File: src/rtl/dmem_store_buffer_pkg.sv
// dmem_store_buffer_pkg
//   Shared definitions for the data-memory store buffer: default sizes,
//   the load-miss FSM state type and the word-address match helper.
package dmem_store_buffer_pkg;

  localparam int SB_DEPTH = 4;
  localparam int SB_AW    = 32;
  localparam int SB_DW    = 32;

  typedef enum logic [1:0] {
    IDLE    = 2'd0,
    LD_REQ  = 2'd1,
    LD_WAIT = 2'd2,
    LD_DONE = 2'd3
  } sb_state_e;

  // Two addresses refer to the same word when they differ only in the byte offset.
  function automatic logic word_match(input logic [SB_AW-1:0] a, input logic [SB_AW-1:0] b);
    return (a >> 2) == (b >> 2);
  endfunction

endpackage

File: src/rtl/dmem_store_buffer_sb_fifo.sv
// dmem_store_buffer_sb_fifo
//   Circular store queue with per-entry valid bits and a parallel
//   youngest-match lookup used for store-to-load forwarding.
// Ports:
//   clk_i, rst_ni             clock, async active-low reset
//   push_i/push_addr_i/_data_i enqueue at tail (ignored when full)
//   pop_i                     dequeue head (ignored when empty)
//   lookup_addr_i             address searched for forwarding
//   hit_o, hit_data_o         youngest matching entry
//   head_addr_o, head_data_o  oldest entry
//   count_o, full_o, empty_o  occupancy
module dmem_store_buffer_sb_fifo
  import dmem_store_buffer_pkg::*;
#(
  parameter int DEPTH = SB_DEPTH,
  parameter int AW    = SB_AW,
  parameter int DW    = SB_DW
) (
  input  logic                   clk_i,
  input  logic                   rst_ni,
  input  logic                   push_i,
  input  logic [AW-1:0]          push_addr_i,
  input  logic [DW-1:0]          push_data_i,
  input  logic                   pop_i,
  input  logic [AW-1:0]          lookup_addr_i,
  output logic                   hit_o,
  output logic [DW-1:0]          hit_data_o,
  output logic [AW-1:0]          head_addr_o,
  output logic [DW-1:0]          head_data_o,
  output logic [$clog2(DEPTH):0] count_o,
  output logic                   full_o,
  output logic                   empty_o
);

  localparam int PW = $clog2(DEPTH);
  localparam int CW = PW + 1;

  logic [AW-1:0]    addr_q [DEPTH];
  logic [DW-1:0]    data_q [DEPTH];
  logic [DEPTH-1:0] valid_q;
  logic [PW-1:0]    head_q, tail_q;
  logic [CW-1:0]    count_q;
  logic             do_push, do_pop;
  logic [PW-1:0]    srch_idx;

  // Occupancy comes from the counter; pointer equality is ambiguous when full.
  assign full_o  = (count_q == CW'(DEPTH));
  assign empty_o = (count_q == '0);
  assign count_o = count_q;

  assign do_push = push_i && !full_o;
  assign do_pop  = pop_i && !empty_o;

  assign head_addr_o = addr_q[head_q];
  assign head_data_o = data_q[head_q];

  always_ff @(posedge clk_i or negedge rst_ni) begin
    if (!rst_ni) begin
      valid_q <= '0;
      head_q  <= '0;
      tail_q  <= '0;
      count_q <= '0;
    end else begin
      if (do_pop) begin
        valid_q[head_q] <= 1'b0;
        head_q          <= head_q + PW'(1);
      end
      if (do_push) begin
        valid_q[tail_q] <= 1'b1;
        tail_q          <= tail_q + PW'(1);
      end
      count_q <= count_q + CW'(do_push) - CW'(do_pop);
    end
  end

  always_ff @(posedge clk_i) begin
    if (do_push) begin
      addr_q[tail_q] <= push_addr_i;
      data_q[tail_q] <= push_data_i;
    end
  end

  // Walk oldest to youngest so the last match found is the youngest one.
  always_comb begin
    hit_o      = 1'b0;
    hit_data_o = '0;
    srch_idx   = '0;
    for (int i = 0; i < DEPTH; i++) begin
      srch_idx = head_q + PW'(i);
      if (valid_q[srch_idx] && word_match(addr_q[srch_idx], lookup_addr_i)) begin
        hit_o      = 1'b1;
        hit_data_o = data_q[srch_idx];
      end
    end
  end

endmodule

File: src/rtl/dmem_store_buffer.sv
// dmem_store_buffer
//   Posts stores into a small queue, forwards queued data to loads of the
//   same word, sends load misses to memory ahead of queued stores and drains
//   stores in the background.
// Ports:
//   clk_i, rst_ni                      clock, async active-low reset
//   core_we_i/core_re_i/core_addr_i/core_wdata_i  memory-stage request
//   core_rdata_o, core_stall_o         load data, pipeline freeze
//   mem_valid_o/mem_we_o/mem_addr_o/mem_wdata_o, mem_ready_i  request port
//   mem_rvalid_i, mem_rdata_i          read response
//   sb_count_o, sb_empty_o             buffer occupancy
//
// state   | meaning
// IDLE    | forward hits, drain stores, issue a miss read when the port is free
// LD_REQ  | read presented, waiting for mem_ready
// LD_WAIT | read accepted, waiting for mem_rvalid
// LD_DONE | captured data on core_rdata_o, stall released for one cycle
module dmem_store_buffer
  import dmem_store_buffer_pkg::*;
#(
  parameter int DEPTH = SB_DEPTH,
  parameter int AW    = SB_AW,
  parameter int DW    = SB_DW
) (
  input  logic                   clk_i,
  input  logic                   rst_ni,
  input  logic                   core_we_i,
  input  logic                   core_re_i,
  input  logic [AW-1:0]          core_addr_i,
  input  logic [DW-1:0]          core_wdata_i,
  output logic [DW-1:0]          core_rdata_o,
  output logic                   core_stall_o,
  output logic                   mem_valid_o,
  output logic                   mem_we_o,
  output logic [AW-1:0]          mem_addr_o,
  output logic [DW-1:0]          mem_wdata_o,
  input  logic                   mem_ready_i,
  input  logic                   mem_rvalid_i,
  input  logic [DW-1:0]          mem_rdata_i,
  output logic [$clog2(DEPTH):0] sb_count_o,
  output logic                   sb_empty_o
);

  sb_state_e     state_q, state_d;
  logic [DW-1:0] ld_data_q, ld_data_d;
  logic          wr_pend_q, wr_pend_d;
  logic          push, pop, hit, full, empty, load_miss;
  logic [DW-1:0] hit_data, head_data;
  logic [AW-1:0] head_addr;

  dmem_store_buffer_sb_fifo #(.DEPTH(DEPTH), .AW(AW), .DW(DW)) u_fifo (
    .clk_i         (clk_i),
    .rst_ni        (rst_ni),
    .push_i        (push),
    .push_addr_i   (core_addr_i),
    .push_data_i   (core_wdata_i),
    .pop_i         (pop),
    .lookup_addr_i (core_addr_i),
    .hit_o         (hit),
    .hit_data_o    (hit_data),
    .head_addr_o   (head_addr),
    .head_data_o   (head_data),
    .count_o       (sb_count_o),
    .full_o        (full),
    .empty_o       (empty)
  );

  assign sb_empty_o = empty;
  assign push       = core_we_i && !full;
  assign load_miss  = core_re_i && !hit;

  always_comb begin
    state_d      = state_q;
    ld_data_d    = ld_data_q;
    mem_valid_o  = 1'b0;
    mem_we_o     = 1'b0;
    mem_addr_o   = '0;
    mem_wdata_o  = '0;
    core_stall_o = 1'b0;
    pop          = 1'b0;
    unique case (state_q)
      IDLE: begin
        // A write left waiting on the port must finish before a read may replace it.
        if (load_miss && !wr_pend_q) begin
          mem_valid_o  = 1'b1;
          mem_addr_o   = core_addr_i;
          core_stall_o = 1'b1;
          state_d      = mem_ready_i ? LD_WAIT : LD_REQ;
        end else begin
          if (!empty) begin
            mem_valid_o = 1'b1;
            mem_we_o    = 1'b1;
            mem_addr_o  = head_addr;
            mem_wdata_o = head_data;
            pop         = mem_ready_i;
          end
          core_stall_o = load_miss || (core_we_i && full);
        end
      end
      LD_REQ: begin
        mem_valid_o  = 1'b1;
        mem_addr_o   = core_addr_i;
        core_stall_o = 1'b1;
        if (mem_ready_i) state_d = LD_WAIT;
      end
      LD_WAIT: begin
        core_stall_o = 1'b1;
        if (mem_rvalid_i) begin
          ld_data_d = mem_rdata_i;
          state_d   = LD_DONE;
        end
      end
      LD_DONE: state_d = IDLE;
      default: state_d = IDLE;
    endcase
  end

  assign wr_pend_d = mem_valid_o && mem_we_o && !mem_ready_i;

  always_comb begin
    core_rdata_o = '0;
    if (state_q == LD_DONE)    core_rdata_o = ld_data_q;
    else if (core_re_i && hit) core_rdata_o = hit_data;
  end

  always_ff @(posedge clk_i or negedge rst_ni) begin
    if (!rst_ni) begin
      state_q   <= IDLE;
      ld_data_q <= '0;
      wr_pend_q <= 1'b0;
    end else begin
      state_q   <= state_d;
      ld_data_q <= ld_data_d;
      wr_pend_q <= wr_pend_d;
    end
  end

endmodule

File: config.mk
export PLATFORM = ihp-sg13g2
export DESIGN_NAME = dmem_store_buffer
export DESIGN_NICKNAME = d
export VERILOG_FILES = /design/src/rtl/dmem_store_buffer_pkg.sv /design/src/rtl/dmem_store_buffer_sb_fifo.sv /design/src/rtl/dmem_store_buffer.sv
export SDC_FILE = /design/constraint.sdc
export NUM_CORES = 1
export LEC_CHECK = 0
export BUFFER_PORTS_ARGS = -buffer_cell sg13g2_buf_2
export CAP_MARGIN = 30
export CORE_MARGIN = 25
export CORE_UTILIZATION = 45
export DETAILED_ROUTE_END_ITERATION = 8
export SLEW_MARGIN = 0
export SYNTH_ARGS = -nofsm -noshare
export SYNTH_HDL_FRONTEND = slang
export SYNTH_SLANG_ARGS = --single-unit
File: constraint.sdc
create_clock -name clk_i -period 3.2 [get_ports clk_i]
set_input_delay 0.16 -clock clk_i [delete_from_list [all_inputs] [get_ports clk_i]]
set_output_delay 0.16 -clock clk_i [all_outputs]
set_load 0.01 [all_outputs]
==> impl_metrics.py, run 1 <==
metrics = {
    "synth": {
        "syn_area_per_cell_um2": 19.4,
        "syn_inst": 2033,
        "ys_ff_latch": 302,
        "ys_types": 36,
        "synth.cell_area_um2": 39400,
        "ys_warn_count": 1,
        "synth.yosys.seq_area_share_pct": 37.5,
    },
    "placed_design": {
        "place_hpwl_mm": 74.6,
        "gp_congestion": 0.554,
        "io_buffers": 204,
    },
    "clock_network": {
        "cts_inserted_buffers": 47,
        "cts_tree": "built",
        "clock_latency_ns": 0.28,
        "root_buffer": "buf_16",
        "path_clk_slew_ns": 0.03,
        "cts_buffer_depth": 3,
        "htreeDepth": 3,
        "cts.sinks": 302,
    },
    "worst_hold_path": {
        "hp-start": "mem_rdata_i[10]",
        "min_path_type": "input pin to register",
    },
    "floorplanning": {
        "rows": 77,
        "well_tap_count": 0,
        "dieArea_um2": 120000,
        "initial_core_util_pct": 45.9,
        "die_h_um": 346,
        "coreArea_um2": 85900,
        "die_w_um": 346,
        "pin_count": 205,
    },
    "layout": {
        "drive_gt1_share_pct": 13.9,
        "utilization_pct": 52.2,
        "diodes": 0,
        "syn_to_final_growth_pct": 13.8,
        "fillers": 4728,
        "final_nets": 2662,
    },
    "critical_path": {
        "crit_type": "register to output port",
        "required_ns": 3.04,
        "cpMostUsedCell": "buf_2",
        "critical-path-max-stage-delay_ns": 0.32,
        "cp_max_fo": 8,
        "cp-start-kind": "register",
        "reg2reg_from": "u_fifo.head_q[1]",
        "arrival_ns": 2.88,
        "cp-end-kind": "output port",
        "crit_start": "u_fifo.head_q[1]",
        "ff2ff_setup_slack_ns": 0.65,
        "slowest_stage": "buf_1",
        "worstPathCellList": "buf_1, mux4_1, xnor2_1, nand2_1, nor4_2, nand4_1, or4_1, and3_2, and2_1, o21ai_1, buf_2, buf_8, buf_2, buf_4, o21ai_1, buf_2",
    },
    "sta": {
        "slew_violations": 0,
        "finalSetupViolCount": 0,
        "hold_viol": 0,
        "drv_fanout": 0,
        "period_share_pct": 94.9,
        "relSlewSlack_pct": 75.1,
        "fmax_ghz": 0.329,
        "rsz0062_at_grt": "false",
        "finalSetupTns_ns": 0,
        "fin_crit_ns": 3.04,
        "tightestPinTransition_ns": 0.625,
        "skew_ns": 0.0171,
        "hold_ws_ns": 0.0782,
    },
    "detailed_routing": {
        "drt_iter0_markers": 1009,
        "routed_wirelength_mm": 92.3,
        "num_vias": 16900,
        "via_per_inst": 6.61,
        "first_pass_iters": 5,
        "drt_drc_violations_left": 0,
        "wl_per_cell_um": 36.0,
        "drtAntennaViolNets": 0,
    },
    "pwr": {
        "clkPwrFrac_pct": 15.2,
        "p_int_mw": 15.6,
        "seqPwrFrac_pct": 39.2,
        "switching_share_pct": 31.2,
        "vdd_drop_max_v": 0.00763,
        "p_per_area_nw_per_um2": 505,
        "p_leak_nw": 2870,
        "power_frac_comb_pct": 45.7,
        "p_switching_mw": 7.07,
    },
    "grt": {
        "track_usage_pct": 9.79,
        "antenna_found_initial": 0,
        "grt-ovfl-total": 0,
        "grt_pass1_vias": 17700,
        "grt_start_max_net_pins": 9,
        "grt_pass1_wl_mm": 137,
    },
    "flow_run": {
        "cap_violations": 0,
    },
    "run_status": {
        "status": "finished, final reports clean",
    },
}
sequential cells by signal, summed over array words and instances (netlist names):
signal          cells
u_fifo.valid_q      4
u_fifo.tail_q       2
wr_pend_q           1
state_q             2
ld_data_q          32
u_fifo.head_q       2
u_fifo.count_o      3
u_fifo.addr_q     128
u_fifo.data_q     128
path summary, 6_finish.rpt:
check                                 endpoint  cells after the start
min reg2reg                u_fifo.addr_q[1][1]                      2
max                             mem_addr_o[30]                     16
max reg2reg                   u_fifo.head_q[1]                     12
min                              ld_data_q[10]                      2
min in group asynchronous        ld_data_q[17]                      1
max in group asynchronous     u_fifo.tail_q[1]                      4
layout by cell type, fill, tap and decap left out, types with 7 or more instances in the layout:
master      n
mux4_1    117
a22oi_1    50
o21ai_1   158
tiehi     256
nand4_1    16
a21oi_1    19
nor3_1     13
dfrbpq_1  300
inv_1      45
and2_1     47
buf_8      13
buf_16     49
buf_1     187
nor2b_1    39
buf_2     240
nand3b_1    7
nand2_1   232
buf_4      21
mux2_1    484
nor2_1     34
nand3_1    23
and4_1      9
xnor2_1    99
or2_1      20
nor4_2     13
nor4_1      8
a221oi_1   13
nand2b_1   16
layer usage:
layer	up-vias	track usage, %	wire length [µm]
Metal2	8047	23.2	46200
Metal5	-	0	103
Metal3	453	16.3	42400
Metal1	8423	-	-
Metal4	14	0.345	3530
cells in the mapped netlist (all sizes together):
cell type / instances / area share (%)
or4: 3 / 0.11
xnor2: 99 / 3.6
buf: 239 / 7.3
and2: 47 / 1.1
or2: 20 / 0.46
nand2b: 16 / 0.37
nand3: 23 / 0.53
o21ai: 158 / 3.6
nand3b: 7 / 0.23
mux2: 490 / 23
mux4: 117 / 11
nand4: 16 / 0.44
nor2b: 39 / 0.90
dfrbpq: 302 / 38
a22oi: 50 / 1.4
xor2: 1 / 0.037
a21oi: 22 / 0.55
nor2: 34 / 0.63
nor4: 21 / 0.83
nand2: 233 / 4.3
inv: 48 / 0.67
a21o: 5 / 0.16
a221oi: 13 / 0.48
and3: 3 / 0.097
nor3: 16 / 0.42
and4: 10 / 0.37
tiehi: 1 / 0.018
stage by stage:
| stage | instance area (µm²) | instances | power [mW] | worst slack [ns] |
|---|---|---|---|---|
| 2_1_floorplan | 41300 | 2288 | 16.7 | 1.08 |
| 3_3_place_gp | 42300 | 2497 | 18.8 | 0.258 |
| 3_5_place_dp | 42300 | 2498 | 19.1 | 0.173 |
| 4_1_cts | 44600 | 2552 | 22.6 | 0.00342 |
| 5_1_grt | 44900 | 2561 | 23.7 | 0.00185 |
| 6_report | 44900 | 2561 | 22.7 | 0.162 |
cell families (layout without fill, tap and decap cells):
group | after synthesis | count (layout) | share of synthesized area (%)
muxes | 607 | 607 | 33.9
xor gates and xnor gates | 100 | 100 | 3.68
DFF | 302 | 302 | 37.5
and+or+nand+nor | 488 | 488 | 10.7
other | 1 | 256 | 0.0184
AOI/OAI and AO/OA | 248 | 248 | 6.20
buffers and inverters | 287 | 560 | 7.94
final cells by class:
class | count | area, µm² | share of cell area, %
clock buffers | 49 | 2220 | 4.95
flip-flops and latches | 302 | 14800 | 33.0
clock inverters | 1 | 7.26 | 0.0162
multi-input cells | 1443 | 21500 | 48.0
inverters | 48 | 270 | 0.603
tie cells | 256 | 1860 | 4.14
repair buffers | 462 | 4160 | 9.28
critical path: cells and delay by family (launching register included):
family / cells / cell delay (ns)
AND/OR/NAND/NOR: 6 / 0.98
XOR/XNOR: 1 / 0.10
AO/OA/AOI/OAI: 2 / 0.18
buffers and inverters: 6 / 0.85
multiplexers: 1 / 0.23
flip-flops: 1 / 0.24
power by group through the flow:
| stage | Sequential [mW] | Clock (mW) | Combinational, mW |
|---|---|---|---|
| floorplan | 8.27 | 0 | 8.48 |
| global placement | 8.76 | 0 | 10.0 |
| detailed placement | 8.88 | 0 | 10.2 |
| CTS | 8.85 | 3.46 | 10.3 |
| global route | 9.06 | 3.60 | 11.1 |
| finish | 8.87 | 3.44 | 10.3 |
repair_timing:
action,CTS,global route
resized for setup,13,31
hold buffers,1,0
setup buffers,3,9
pin swaps,5,15
setup endpoints to repair,64,90
endpoints found under the hold margin,1,0
(Power assumes the default switching activity.)
==> inputs of run 2 (changes only) <==
CTS_BUF_LIST = sg13g2_buf_8   (was not set)
==> run 2 against run 1 <==
  * Clock power is 36% lower
  * Hold slack worse by 0.028 ns
  * Design area is 1.6% lower
  * Setup slack worse by 0.025 ns
  * Fmax is 0.82% lower
  * Sequential power hardly changed
  * Via count is 0.47% higher
  * Sequential cell count stayed put
  * Count of clock-buffer cells in the layout is 1 higher
  * Register-to-register slack better by 0.04 ns
  * Non-clock buffer count is 15 higher
  * Sequential share of layout area is 0.55 points higher
==> impl_metrics.py, run 2 (same netlist as run 1, synthesis figures left out) <==
metrics = {
    "grt": {
        "grt_start_max_net_pins": 9,
        "grt_pass1_vias": 17700,
        "track_usage_pct": 9.77,
        "grt-ovfl-total": 0,
        "antenna_found_initial": 0,
        "grt_pass1_wl_mm": 137,
    },
    "sta": {
        "finalSetupViolCount": 0,
        "finalSetupTns_ns": 0,
        "hold_ws_ns": 0.0501,
        "setup_slack_ns": 0.137,
        "skew_ns": 0.0152,
        "fmax_ghz": 0.326,
        "tightestPinTransition_ns": 0.620,
        "period_share_pct": 95.7,
        "hold_viol": 0,
        "relSlewSlack_pct": 75.3,
        "slew_violations": 0,
        "drv_fanout": 0,
        "fin_crit_ns": 3.06,
    },
    "floorplanning": {
        "coreArea_um2": 85900,
        "pin_count": 205,
        "initial_core_util_pct": 45.9,
        "die_w_um": 346,
        "die_h_um": 346,
        "well_tap_count": 0,
        "rows": 77,
        "dieArea_um2": 120000,
    },
    "clock_network": {
        "htreeDepth": 3,
        "cts_buffer_depth": 3,
        "cts.sinks": 302,
        "path_clk_slew_ns": 0.04,
        "root_buffer": "buf_8",
        "clock_latency_ns": 0.31,
        "cts_tree": "built",
        "cts_inserted_buffers": 48,
    },
    "placed_design": {
        "io_buffers": 204,
        "post-place-ws_ns": 0.173,
        "place_hpwl_mm": 74.6,
        "gp_congestion": 0.554,
    },
    "critical_path": {
        "cp_max_fo": 8,
        "arrival_ns": 2.90,
        "cp-start-kind": "register",
        "path_buf_inv": 7,
        "critical-path-max-stage-delay_ns": 0.24,
        "required_ns": 3.04,
        "crit_type": "register to output port",
        "slowest_stage": "and4_2",
        "cp-end-kind": "output port",
        "cpLargestDelayFamily": "buffers and inverters",
        "worstPathCellList": "buf_4, buf_4, buf_4, mux2_1, xnor2_1, nor4_2, buf_1, nand2_1, a221oi_1, and4_2, buf_8, buf_2, mux2_1, mux2_1, nand2_1, nand2_1, buf_2",
    },
    "layout": {
        "final_common_cell": "mux2_1",
        "diodes": 0,
        "utilization_pct": 51.4,
        "syn_to_final_growth_pct": 11.9,
        "drive_gt1_share_pct": 14.2,
        "largestRegisters": "u_fifo.addr_q: 128 flops, u_fifo.data_q: 128 flops, ld_data_q: 32 flops",
        "mostFrequentLayoutCells": "482 x mux2_1, 300 x dfrbpq_1, 256 x tiehi",
        "final_nets": 2678,
    },
    "detailed_routing": {
        "drtAntennaViolNets": 0,
        "metal3_length_mm": 42.7,
        "num_vias": 17000,
        "first_pass_iters": 5,
        "routed_wirelength_mm": 92.4,
        "drt-metal2-wl_mm": 46.1,
        "wl_per_cell_um": 35.8,
        "drt_iter0_markers": 1057,
        "drt_drc_violations_left": 0,
        "via_per_inst": 6.59,
        "wl_metal4_mm": 3.55,
    },
    "worst_hold_path": {
        "min_path_type": "input pin to register",
    },
    "pwr": {
        "vdd_drop_max_v": 0.00717,
        "p_per_area_nw_per_um2": 486,
        "p_leak_nw": 2890,
    },
    "flow_run": {
        "cap_violations": 0,
    },
    "run_status": {
        "status": "finished, final reports clean",
    },
}
[run 2: layout make-up]
cell class	instances	area [µm²]
multi-input cells	1443	21600
repair buffers	477	4440
flip-flops and latches	302	14800
clock inverters	5	30.8
inverters	48	267
tie cells	256	1860
fillers	4803	41800
clock buffers	50	1180
[run 2: worst paths after layout]
| path | cells past startpoint | endpoint | startpoint | slack [ns] |
|---|---|---|---|---|
| hold reg to reg | 2 | u_fifo.addr_q[1][1] | u_fifo.addr_q[1][1] | 0.29 |
| setup reg to reg | 15 | u_fifo.head_q[1] | u_fifo.head_q[0] | 0.69 |
| setup / recovery | 17 | core_rdata_o[23] | u_fifo.head_q[0] | 0.14 |
| min in group asynchronous | 1 | ld_data_q[17] | rst_ni | 0.07 |
| max in group asynchronous | 4 | u_fifo.count_o[0] | rst_ni | 2.24 |
| hold / removal | 2 | ld_data_q[8] | mem_rdata_i[8] | 0.05 |
[run 2: timing repair]
| item | in CTS | in global routing |
|---|---|---|
| hold buffers | 1 | 13 |
| endpoints found under the setup margin | 67 | 92 |
| endpoints found under the hold margin | 2 | 13 |
| pin swaps | 5 | 19 |
| gates resized for setup | 16 | 40 |
| setup buffers | 4 | 10 |
[run 2: metal layers]
metal / vias to the layer above / GRT usage [%] / part of all wire (%)
Metal1: 8462 / - / -
Metal2: 8085 / 23.1 / 50
Metal3: 463 / 16.3 / 46
Metal4: 7 / 0.380 / 3.8
Metal5: - / 0 / 0.054
[run 2: through the flow]
stage / instance area, µm² / instances / power [mW]
final: 44100 / 2581 / 21.4
after global routing: 44100 / 2581 / 22.5
after CTS: 43600 / 2558 / 21.3
after detailed placement: 42300 / 2498 / 19.1
after global placement: 42300 / 2497 / 18.8
after floorplan: 41300 / 2288 / 16.7
[run 2: where the power goes]
part | internal [mW] | total [mW] | switching [mW]
clock network | 1.16 | 2.19 | 1.03
logic | 5.73 | 10.4 | 4.67
registers | 7.64 | 8.85 | 1.21
[run 2: worst register-to-register path, stage by stage, from the launching register on]
cell      delay (ns)
dfrbpq_2        0.22
buf_4           0.14
buf_4           0.12
buf_4           0.12
mux2_1          0.18
xnor2_1         0.18
nor4_2          0.19
nand3_1         0.11
a22oi_1         0.12
and4_1          0.18
a221oi_1        0.04
buf_2           0.11
buf_1           0.10
a21oi_2         0.14
and3_1          0.22
xnor2_1         0.17
